<file path="src/rtl/edge_detector_multi.sv">
// Multi-channel edge detector: per-channel synchroniser, mode-qualified edge pulses,
// holdoff against chatter, sticky flag and saturating count of reported edges.

module edge_detector_ch #(
   parameter int SYNC_STAGES = 2,
   parameter int HOLDOFF     = 4,
   parameter int CNT_W       = 8
) (
   input  logic             clk,
   input  logic             reset_n,
   input  logic             level_i,
   input  logic [1:0]       mode_i,
   input  logic             clr_i,
   output logic             p_edge_o,
   output logic             n_edge_o,
   output logic             evt_flag_o,
   output logic [CNT_W-1:0] edge_cnt_o
);

   localparam int HW = (HOLDOFF > 0) ? $clog2(HOLDOFF + 1) : 1;
   localparam logic [HW-1:0]    HOLD_LD = HW'(HOLDOFF);
   localparam logic [CNT_W-1:0] CNT_MAX = '1;

   logic s;

   generate
      if (SYNC_STAGES == 0) begin : g_nosync
         assign s = level_i;
      end else begin : g_sync
         logic [SYNC_STAGES-1:0] sync_q, sync_d;

         always_comb begin
            sync_d[0] = level_i;
            for (int k = 1; k < SYNC_STAGES; k++) sync_d[k] = sync_q[k-1];
         end

         always_ff @(posedge clk) begin
            if (!reset_n) sync_q <= '0;
            else          sync_q <= sync_d;
         end

         assign s = sync_q[SYNC_STAGES-1];
      end
   endgenerate

   logic             prev_q, prev_d;
   logic [HW-1:0]    hold_q, hold_d;
   logic             p_edge_q, p_edge_d;
   logic             n_edge_q, n_edge_d;
   logic             evt_flag_q, evt_flag_d;
   logic [CNT_W-1:0] edge_cnt_q, edge_cnt_d;
   logic             hold_zero, rep_rise, rep_fall, rep;

   always_comb begin
      hold_zero = (hold_q == '0);
      rep_rise  = s & ~prev_q & mode_i[0] & hold_zero;
      rep_fall  = ~s & prev_q & mode_i[1] & hold_zero;
      rep       = rep_rise | rep_fall;

      // prev follows the input unconditionally so a suppressed edge is lost, not deferred
      prev_d     = s;
      hold_d     = rep ? HOLD_LD : (hold_zero ? '0 : hold_q - HW'(1));
      p_edge_d   = rep_rise;
      n_edge_d   = rep_fall;
      evt_flag_d = rep | (evt_flag_q & ~clr_i);

      edge_cnt_d = edge_cnt_q;
      if (clr_i)                           edge_cnt_d = {{(CNT_W-1){1'b0}}, rep};
      else if (rep && edge_cnt_q != CNT_MAX) edge_cnt_d = edge_cnt_q + CNT_W'(1);
   end

   always_ff @(posedge clk) begin
      if (!reset_n) begin
         prev_q     <= 1'b0;
         hold_q     <= '0;
         p_edge_q   <= 1'b0;
         n_edge_q   <= 1'b0;
         evt_flag_q <= 1'b0;
         edge_cnt_q <= '0;
      end else begin
         prev_q     <= prev_d;
         hold_q     <= hold_d;
         p_edge_q   <= p_edge_d;
         n_edge_q   <= n_edge_d;
         evt_flag_q <= evt_flag_d;
         edge_cnt_q <= edge_cnt_d;
      end
   end

   assign p_edge_o   = p_edge_q;
   assign n_edge_o   = n_edge_q;
   assign evt_flag_o = evt_flag_q;
   assign edge_cnt_o = edge_cnt_q;

endmodule

module edge_detector_multi #(
   parameter int CH          = 8,
   parameter int SYNC_STAGES = 2,
   parameter int HOLDOFF     = 4,
   parameter int CNT_W       = 8
) (
   input  logic                clk,
   input  logic                reset_n,
   input  logic [CH-1:0]       level,
   input  logic [2*CH-1:0]     mode,
   input  logic [CH-1:0]       clr,
   output logic [CH-1:0]       p_edge,
   output logic [CH-1:0]       n_edge,
   output logic [CH-1:0]       any_edge,
   output logic [CH-1:0]       evt_flag,
   output logic                irq,
   output logic [CH*CNT_W-1:0] edge_cnt
);

   generate
      for (genvar i = 0; i < CH; i++) begin : g_ch
         edge_detector_ch #(
            .SYNC_STAGES (SYNC_STAGES),
            .HOLDOFF     (HOLDOFF),
            .CNT_W       (CNT_W)
         ) u_ch (
            .clk        (clk),
            .reset_n    (reset_n),
            .level_i    (level[i]),
            .mode_i     (mode[2*i +: 2]),
            .clr_i      (clr[i]),
            .p_edge_o   (p_edge[i]),
            .n_edge_o   (n_edge[i]),
            .evt_flag_o (evt_flag[i]),
            .edge_cnt_o (edge_cnt[CNT_W*i +: CNT_W])
         );
      end
   endgenerate

   // Both terms come straight from flops, so these stay glitch-free
   assign any_edge = p_edge | n_edge;
   assign irq      = |evt_flag;

endmodule

</file>
<file path="config.mk">
export PLATFORM = ihp-sg13g2
export DESIGN_NAME = edge_detector_multi
export DESIGN_NICKNAME = d
export VERILOG_FILES = /design/src/rtl/edge_detector_multi.sv
export SDC_FILE = /design/constraint.sdc
export NUM_CORES = 1
export LEC_CHECK = 0
export BUFFER_PORTS_ARGS = -buffer_cell sg13g2_buf_2
export CORE_ASPECT_RATIO = 0.7
export CORE_MARGIN = 18
export CORE_UTILIZATION = 30
export CTS_CLUSTER_DIAMETER = 80
export CTS_CLUSTER_SIZE = 8
export DETAILED_ROUTE_END_ITERATION = 8
export GPL_TIMING_DRIVEN = 0
export PLACE_DENSITY = 0.62
export RECOVER_POWER = 25
export REMOVE_ABC_BUFFERS = 1
export SYNTH_ARGS = -nofsm -noshare
export SYNTH_HDL_FRONTEND = slang
export SYNTH_SLANG_ARGS = --single-unit
export TNS_END_PERCENT = 5
</file>
<file path="constraint.sdc">
create_clock -name clk -period 0.95 [get_ports clk]
set_input_delay 0.19 -clock clk [delete_from_list [all_inputs] [get_ports clk]]
set_output_delay 0.19 -clock clk [all_outputs]
set_load 0.1 [all_outputs]
</file>
==> run_results.csv, run 1 <==
group,metric,value,unit
critical_path,crit-reg2reg-launch,"g_ch[7].u_ch.g_sync.sync_q[1]$_SDFF_PN0_",
placed_design,dpl_cell_area,0.0138,mm^2
sta,drv_fanout,1,
sta,rsz0062_at_grt,"yes",
critical_path,worst-setup-path-type,"reg2reg",
routing,drcViolationCount,0,
logic_synthesis,synth-seq-cells,136,
sta,finClkSkew,0.00578,ns
routing,antenna_left,0,
logic_synthesis,ys_seq_area_share,55.4,%
floorplanning,initial_core_util,30.3,%
final_layout,area_delta_synth_final,47.9,%
power,vdd_ir_drop_max,0.0145,V
critical_path,critical_path_required,1.19,ns
global_routing,antenna_found_initial,0,
global_routing,track_usage,5.85,%
logic_synthesis,synth.most_common_cell,"dfrbpq_1",
critical_path,worstPathArrival,1.41,ns
routing,vias,5455,
floorplanning,core_region_area,0.0398,mm^2
logic_synthesis,synth_area,0.0120,mm^2
power,powerDensity,890,mW/mm^2
placed_design,gp_congestion,0.529,
final_layout,n_antenna_cell,0,
sta,period_share,122,%
min_path,hold_path_depth,3,
logic_synthesis,synth_cell_types,26,
final_layout,drive_above_1_share,31.2,%
clock_network,clockRootBuffer,"buf_8",
routing,wl,24900,um
global_routing,grt_first_pass_wirelength,38400,um
placed_design,pre_cts_ws,-0.909,ns
clock_network,cts_tree,"done",
min_path,hp-class,"in2reg",
sta,drv_slew,0,
placed_design,io_buffer_count,130,
clock_network,cts_buffers,49,
sta,fin_ws,-0.212,ns
logic_synthesis,synth_area_leaders,"dfrbpq_1 55%, a21oi_1 5.0%, and2_1 3.5%",
sta,finalHoldViolCount,0,
critical_path,crit_chain,"nand3b_1 -> a221oi_1 -> a21o_1 -> a21oi_1",
sta,fmax,861,MHz
logic_synthesis,synthFlopType,"dfrbpq_1",
floorplanning,num_tap_cells,0,
flow_run,drv_cap,0,
critical_path,critPathTopFamily,"compound AO/OA/AOI/OAI gates",
critical_path,endpoint_kind,"flip-flop",
global_routing,grt-ovfl-total,0,
floorplanning,die_h,204,um
logic_synthesis,yosysTopAreaCell,"dfrbpq_1",
logic_synthesis,synth_common_cells,"136 x dfrbpq_1, 66 x a21oi_1, 53 x buf_1",
clock_network,ctsLongestPathBuffers,3,
min_path,hp-start,"clr[3]",
status,status,"finished with violations",
floorplanning,rows,44,
logic_synthesis,syn_area_per_cell,17.3,um^2
sta,worst_slew_pin_slew,0.377,ns
critical_path,ff2ff_path_depth,4,
critical_path,cp_num_buf_inv,0,
critical_path,cpPeakStageDelay,0.40,ns
routing,viasPerCell,5.34,
floorplanning,die_w,275,um
global_routing,grt_pass1_vias,5791,
critical_path,crit_fanout,6,
final_layout,fin_area,0.0178,mm^2
sta,period_needed,1.16,ns
critical_path,slowest_stage,"a221oi_1",
status,violations,"max-fanout violations, negative setup slack",
floorplanning,die_area,0.0561,mm^2
logic_synthesis,yosysWarnings,1,
clock_network,cts.sinks,136,
sta,relSlewSlack,85.0,%
global_routing,grt_start_max_net_pins,17,
routing,first_iter_violations,206,
floorplanning,ioPinCount,131,
logic_synthesis,synthCells,695,
routing,wire_per_inst,24.4,um
critical_path,critPathLaunchType,"flip-flop",
sta,setup_viol,71,
critical_path,crit_start,"g_ch[7].u_ch.g_sync.sync_q[1]$_SDFF_PN0_",
clock_network,htreeDepth,5,
placed_design,dp_hpwl,18000,um
clock_network,cts.clk_slew.worst_paths,0.02,ns
final_layout,nNetsFinal,1050,
clock_network,clk_latency,0.37,ns
routing,first_pass_iters,4,
critical_path,crit_cells,4,
power,p_total,15.8,mW
power,p_leak,1530,nW
logic_synthesis,yosysTopAreaCellShare,55.4,%
cells by family after synthesis:
logic type | after synthesis | share of synthesized area (%)
AND/OR/NAND/NOR | 308 | 25.3
other | 1 | 0.0603
flip-flops | 136 | 55.4
buffers and inverters | 107 | 5.94
AO/OA/AOI/OAI | 124 | 10.5
multiplexers | 19 | 2.86
repair_timing:
| item | CTS | global route |
|---|---|---|
| hold endpoints to repair | 9 | 0 |
| setup endpoints to repair | 202 | 133 |
| resized for setup | 284 | 54 |
| hold buffers | 9 | 0 |
| setup buffers | 30 | 11 |
| pin swaps | 41 | 41 |
flip-flops by register name (all words and copies together), names as in the netlist:
name / cells
g_ch.u_ch.g_sync.sync_q: 16
g_ch.u_ch.edge_cnt_o: 64
g_ch.u_ch.evt_flag_o: 8
g_ch.u_ch.p_edge_o: 8
g_ch.u_ch.prev_q: 8
g_ch.u_ch.hold_q: 24
g_ch.u_ch.n_edge_o: 8
routing by layer:
metal   GRT usage, %  wire length (um)  vias up
Metal1             -                 -     3019
Metal2          13.5             13300     2396
Metal4         0.123               209        0
Metal3          10.1             11400       40
Metal5             0                 0        -
path summary, 6_finish.rpt:
| kind | endpoint | slack (ns) |
|---|---|---|
| worst max-delay path | g_ch[7].u_ch.edge_cnt_o[1]$_SDFFE_PP0P_ | -0.21 |
| worst min-delay path | g_ch[3].u_ch.edge_cnt_o[5]$_SDFFE_PP0P_ | 0.03 |
| worst max register to register | g_ch[7].u_ch.edge_cnt_o[1]$_SDFFE_PP0P_ | -0.21 |
| worst min register to register | g_ch[3].u_ch.g_sync.sync_q[1]$_SDFF_PN0_ | 0.26 |
tightest hold or removal path, delay by kind of cell:
| family | cells | cell delay, ns |
|---|---|---|
| AOI/OAI and AO/OA | 1 | 0.03 |
| buffers and inverters | 1 | 0.06 |
| and+or+nand+nor | 1 | 0.08 |
final cells by class:
type / count / area, um^2
fillers: 2321 / 22000
flip-flops and latches: 136 / 6820
multi-input cells: 451 / 4760
repair buffers: 198 / 3440
clock buffers: 49 / 1500
tie cells: 136 / 987
inverters: 44 / 240
clock inverters: 8 / 43.5
placed cells by master, fill, tap and decap left out, types with 2 or more instances in the layout:
cell type	count
buf_16	27
tiehi	136
or3_1	14
nor3_2	5
a21o_1	18
dfrbpq_2	89
o21ai_1	25
nor2_1	44
dlygate4sd3_1	9
nand3b_1	18
a21o_2	4
inv_1	52
buf_2	49
buf_4	10
and4_1	25
and2_1	47
nor2_2	4
mux2_1	19
dfrbpq_1	47
a21oi_2	10
nand2b_1	9
and3_1	12
nand4_1	22
buf_1	37
nand2_1	15
a221oi_1	6
or2_1	10
nor4_2	2
and3_2	3
nor2b_1	7
a21oi_1	61
buf_8	115
nor3_1	39
nand3_1	29
metrics by stage:
| step | hold WS, ns | utilization (%) | instances | setup TNS [ns] |
|---|---|---|---|---|
| floorplan | 0.249 | - | 767 | -18.58 |
| global placement | 0.250 | 34.5 | 897 | -89.05 |
| detailed placement | 0.251 | 34.8 | 915 | -61.07 |
| CTS | 0.0112 | 43.5 | 1011 | -4.67 |
| global route | 0.0127 | 44.8 | 1022 | -14.19 |
| finish | 0.0347 | 44.8 | 1022 | -4.53 |
power by group:
part           internal, mW  switching (mW)  total, mW
clock                  5.01            2.12       7.14
combinational         0.286           0.458      0.744
sequential             7.90          0.0542       7.95
total                  13.2            2.64       15.8
(Power assumes the default switching activity.)
==> run 2, diff against run 1 <==
Settings changed: CELL_PAD_IN_SITES_DETAIL_PLACEMENT from default to 0, CELL_PAD_IN_SITES_GLOBAL_PLACEMENT from default to 2, PLACE_DENSITY 0.62 to 0.82.
==> run_results.csv, run 2 (same netlist as run 1, synthesis figures left out) <==
group,metric,value,unit
routing,vias,5411,
clock_network,clk_latency,0.38,ns
routing,drcViolationCount,0,
global_routing,use_metal3,10.1,%
sta,finalHoldViolCount,0,
clock_network,ctsLongestPathBuffers,3,
routing,antenna_left,0,
power,powerDensity,887,mW/mm^2
floorplanning,die_area,0.0561,mm^2
global_routing,grt-ovfl-total,0,
global_routing,grt_start_max_net_pins,17,
floorplanning,die_h,204,um
final_layout,final_common_cell,"tiehi",
sta,period_share,123,%
power,switching_share,16.6,%
routing,wire_per_inst,24.2,um
critical_path,cp_num_buf_inv,1,
floorplanning,core_region_area,0.0398,mm^2
power,power_frac_clock,45.0,%
floorplanning,rows,44,
sta,drv_fanout,1,
flow_run,drv_cap,0,
critical_path,crit_chain,"nor4_2 -> nand2_1 -> buf_8",
power,p_total,15.8,mW
critical_path,ff2ff_setup_slack,-0.17,ns
placed_design,gp_congestion,0.514,
critical_path,worstPathArrival,0.98,ns
final_layout,largest_reg_flops,64,
power,p_sw,2.62,mW
clock_network,cts.sinks,136,
sta,finClkSkew,0.0178,ns
final_layout,nNetsFinal,1046,
global_routing,grt_first_pass_wirelength,39300,um
power,vdd_ir_drop_max,0.00983,V
global_routing,grt_pass1_vias,5916,
sta,fmax,856,MHz
final_layout,nFillCells,2321,
clock_network,cts_buffers,49,
sta,rsz0062_at_grt,"yes",
power,p_comb_share,4.7,%
critical_path,cpPeakStageDelay,0.22,ns
final_layout,n_antenna_cell,0,
clock_network,clockRootBuffer,"buf_8",
clock_network,cts.clk_slew.worst_paths,0.03,ns
sta,setup_viol,46,
global_routing,track_usage,5.89,%
floorplanning,initial_core_util,30.3,%
critical_path,endpoint_kind,"output pin",
final_layout,utilization,44.9,%
floorplanning,num_tap_cells,0,
final_layout,area_delta_synth_final,48.3,%
status,status,"finished with violations",
final_layout,drive_above_1_share,32.0,%
critical_path,crit_fanout,3,
sta,drv_slew,0,
routing,first_pass_iters,4,
routing,first_iter_violations,174,
min_path,hp-class,"in2reg",
floorplanning,die_w,275,um
routing,viasPerCell,5.32,
sta,fin_ws,-0.218,ns
critical_path,slowest_stage,"dfrbpq_2",
critical_path,critPathLaunchType,"flip-flop",
power,internal_power,13.2,mW
critical_path,critPathTopFamily,"simple AND/OR/NAND/NOR gates",
final_layout,layout_common_cells,"136 x tiehi, 111 x buf_8, 94 x dfrbpq_2",
routing,wl,24700,um
status,violations,"max-fanout violations, negative setup slack",
global_routing,antenna_found_initial,0,
power,p_leak,1530,nW
clock_network,cts_tree,"done",
routing,wl_metal4,53,um
global_routing,metal2_usage,13.8,%
sta,period_needed,1.17,ns
sta,worst_slew_pin_slew,0.371,ns
critical_path,critical_path_required,0.76,ns
power,seqPwrFrac,50.3,%
clock_network,htreeDepth,5,
global_routing,top_usage_layer,"Metal2",
routing,dr_wl_metal3,11100,um
placed_design,dp_hpwl,18000,um
placed_design,io_buffer_count,130,
sta,relSlewSlack,85.2,%
critical_path,worst-setup-path-type,"reg2out",
global_routing,grt_util_metal4,0,%
floorplanning,ioPinCount,131,
routing,wl_metal2,13500,um
run 2: changes by cell type in the layout (fill, tap and decap cells not counted), moves of 4 or more:
cell / previous run / this run
buf_1: 37 / 30
buf_4: 10 / 15
dfrbpq_1: 47 / 42
dfrbpq_2: 89 / 94
buf_8: 115 / 111
run 2: repair_timing:
action	CTS	global route
pin swaps	57	51
setup buffers	24	13
gates cloned	0	0
resized for setup	288	59
endpoints found under the hold margin	9	3
hold buffers	9	3
setup endpoints to repair	204	138
run 2: path summary, 6_finish.rpt:
kind | start | to | cells past startpoint
setup / recovery | g_ch[7].u_ch.evt_flag_o$_SDFF_PN0_ | irq | 3
hold / removal | mode[5] | g_ch[2].u_ch.n_edge_o$_SDFF_PN0_ | 3
setup reg to reg | g_ch[3].u_ch.g_sync.sync_q[1]$_SDFF_PN0_ | g_ch[3].u_ch.edge_cnt_o[3]$_SDFFE_PP0P_ | 4
hold reg to reg | g_ch[3].u_ch.g_sync.sync_q[0]$_SDFF_PN0_ | g_ch[3].u_ch.g_sync.sync_q[1]$_SDFF_PN0_ | 1
run 2: metrics by stage:
| step | instance area [um^2] | instances | hold slack, ns | setup WS (ns) | TNS, ns |
|---|---|---|---|---|---|
| CTS | 17300 | 1002 | 0.0145 | -0.281 | -4.42 |
| detailed placement | 13800 | 914 | 0.252 | -1.21 | -76.65 |
| finish | 17800 | 1018 | 0.0341 | -0.218 | -2.04 |
| global route | 17800 | 1018 | 0.00575 | -0.368 | -9.31 |
| floorplan | 12500 | 767 | 0.249 | -0.404 | -18.58 |
| global placement | 13700 | 897 | 0.250 | -1.53 | -88.86 |
run 2: power by group through the flow:
stage          logic [mW]  registers (mW)  clock network (mW)
3_5_place_dp        0.586            7.99                   0
6_report            0.748            7.96                7.12
2_1_floorplan       0.287            8.08                   0
5_1_grt             0.817            7.96                7.58
4_1_cts             0.717            7.95                7.27
3_3_place_gp        0.566            7.98                   0
run 2: routing by layer:
| metal | up-vias | part of all wire, % |
|---|---|---|
| Metal5 | - | 0 |
| Metal4 | 0 | 0.21 |
| Metal3 | 16 | 45 |
| Metal2 | 2377 | 55 |
| Metal1 | 3018 | - |
run 2: layout make-up:
| cell class | instances | area, um^2 | area share, % |
|---|---|---|---|
| clock buffer | 49 | 1500 | 8.43 |
| clock inverter | 8 | 43.5 | 0.244 |
| inverter | 44 | 245 | 1.37 |
| multi-input combinational | 451 | 4750 | 26.6 |
| sequential | 136 | 6830 | 38.3 |
| tie | 136 | 987 | 5.53 |
| timing repair buffer | 194 | 3480 | 19.5 |
run 2: worst reg2reg max path, stage by stage, from the launching register on:
cell and delay [ns]:
dfrbpq_2 0.18, nand3b_1 0.19, a221oi_1 0.38, a21o_1 0.20, a21oi_1 0.06
==> run 3, diff against run 2 <==
Settings changed: CTS_BUF_LIST from default to sg13g2_buf_4, CTS_CLUSTER_DIAMETER 80 to default, REMOVE_ABC_BUFFERS 1 to default.
==> run_results.csv, run 3 (same netlist as run 1, synthesis figures left out) <==
group,metric,value,unit
status,status,"finished with violations",
status,violations,"max-fanout violations, negative setup slack",
sta,holdWs,0.0237,ns
critical_path,worstPathArrival,1.53,ns
sta,setup_viol,129,
clock_network,cts_buffers,49,
power,p_comb_share,6.7,%
sta,period_share,137,%
global_routing,grt_pass1_vias,5905,
global_routing,track_usage,6.25,%
final_layout,n_antenna_cell,0,
power,vdd_ir_drop_max,0.0101,V
critical_path,worst-setup-path-type,"in2reg",
routing,drcViolationCount,0,
final_layout,nNetsFinal,1087,
sta,fin_ws,-0.347,ns
placed_design,dpl_cell_area,0.0144,mm^2
sta,rsz0062_at_grt,"yes",
critical_path,cpMostUsedCell,"buf_2",
final_layout,drive_above_1_share,33.9,%
floorplanning,ioPinCount,131,
final_layout,final_common_cell,"tiehi",
sta,drv_fanout,1,
sta,drv_slew,0,
clock_network,cts.sinks,136,
power,seqPwrFrac,64.7,%
critical_path,crit_chain,"buf_1 -> inv_1 -> buf_8 -> buf_2 -> buf_2 -> buf_2 -> buf_4 -> nor3_1",
floorplanning,die_w,275,um
floorplanning,rows,44,
power,p_leak,1520,nW
floorplanning,num_tap_cells,0,
floorplanning,die_h,204,um
critical_path,crit_fanout,8,
clock_network,clockRootBuffer,"buf_4",
critical_path,critPathLaunchType,"input port",
critical_path,cpPeakStageDelay,0.31,ns
final_layout,largest_reg_flops,64,
power,switching_share,17.3,%
floorplanning,initial_core_util,30.3,%
critical_path,endpoint_kind,"flip-flop",
routing,antenna_left,0,
sta,relSlewSlack,86.9,%
final_layout,utilization,44.5,%
final_layout,fin_area,0.0177,mm^2
final_layout,layout_common_cells,"136 x tiehi, 102 x dfrbpq_2, 96 x buf_8",
routing,wl,26600,um
clock_network,cts_tree,"done",
sta,finalHoldViolCount,0,
global_routing,grt-ovfl-total,0,
power,power_frac_clock,28.5,%
floorplanning,die_area,0.0561,mm^2
floorplanning,core_region_area,0.0398,mm^2
sta,worst_slew_pin_slew,0.327,ns
routing,wire_per_inst,25.1,um
global_routing,antenna_found_initial,0,
min_path,hp-class,"in2reg",
clock_network,clk_latency,0.39,ns
sta,period_needed,1.30,ns
flow_run,drv_cap,0,
clock_network,htreeDepth,5,
power,p_sw,2.12,mW
clock_network,ctsLongestPathBuffers,3,
power,internal_power,10.1,mW
global_routing,grt_first_pass_wirelength,40500,um
critical_path,slowest_stage,"inv_1",
global_routing,grt_start_max_net_pins,17,
routing,first_iter_violations,171,
placed_design,dp_hpwl,19500,um
critical_path,critical_path_required,1.18,ns
sta,fmax,771,MHz
routing,first_pass_iters,4,
clock_network,cts.clk_slew.worst_paths,0.04,ns
placed_design,gp_congestion,0.534,
routing,vias,5555,
placed_design,io_buffer_count,129,
final_layout,area_delta_synth_final,47.0,%
routing,viasPerCell,5.23,
sta,finClkSkew,0.0109,ns
power,powerDensity,692,mW/mm^2
-- run 3: cell count changes in the layout (fill, tap and decap cells not counted), sizes merged --
cell,delta
buf,+43
inv,+3
dlygate4sd3,-2
-- run 3: cell type report --
| class | count | area, um^2 |
|---|---|---|
| plain buffers | 56 | 648 |
| clock buffers | 49 | 711 |
| clock inverters | 11 | 59.9 |
| fillers | 2375 | 22100 |
| inverters | 44 | 240 |
| multi-input cells | 451 | 4720 |
| flip-flops and latches | 136 | 6850 |
| tie cells | 136 | 987 |
| repair buffers | 179 | 3480 |
-- run 3: per-layer routing --
layer | routed length (um) | vias to the layer above | global-route usage, %
Metal1 | - | 3100 | -
Metal2 | 14000 | 2425 | 14.2
Metal3 | 12400 | 30 | 11.1
Metal4 | 151 | 0 | 0
Metal5 | 0 | - | 0
-- run 3: metrics by stage --
step | worst slack [ns] | std cells | setup TNS (ns) | power (mW)
global placement | -0.549 | 959 | -46.14 | 8.64
detailed placement | -1.21 | 971 | -79.92 | 8.66
global route | -0.504 | 1062 | -40.89 | 12.7
floorplan | -0.141 | 830 | -5.07 | 8.43
finish | -0.347 | 1062 | -20.60 | 12.2
CTS | -0.449 | 1051 | -3.76 | 12.3
-- run 3: worst max-delay path: cells and delay by family --
kind | cells | cell delay (ns)
buffers and inverters | 7 | 1.19
AND/OR/NAND/NOR | 1 | 0.13
-- run 3: power by group through the flow --
stage                     clock (mW)  sequential, mW  combinational [mW]
after detailed placement           0            8.00               0.660
after global placement             0            7.99               0.644
after floorplan                    0            8.02               0.413
final                           3.50            7.92               0.825
after global routing            3.88            7.92               0.903
after CTS                       3.60            7.92               0.804
-- run 3: what timing repair did --
| action | in CTS | in global routing |
|---|---|---|
| setup buffers | 14 | 14 |
| setup endpoints to repair | 219 | 162 |
| hold endpoints to repair | 9 | 3 |
| gates cloned | 0 | 0 |
| pin swaps | 64 | 43 |
| hold buffers | 9 | 1 |
| resized for setup | 299 | 41 |
-- run 3: final timing paths --
kind                                             from                                  endpoint  slack, ns  cells past startpoint
max                                           reset_n          g_ch[0].u_ch.n_edge_o$_SDFF_PN0_      -0.35                      8
min                                          mode[15]          g_ch[7].u_ch.n_edge_o$_SDFF_PN0_       0.02                      3
max reg2reg         g_ch[3].u_ch.hold_q[2]$_SDFF_PN0_   g_ch[3].u_ch.edge_cnt_o[4]$_SDFFE_PP0P_      -0.08                      5
min reg2reg  g_ch[0].u_ch.g_sync.sync_q[0]$_SDFF_PN0_  g_ch[0].u_ch.g_sync.sync_q[1]$_SDFF_PN0_       0.26                      1
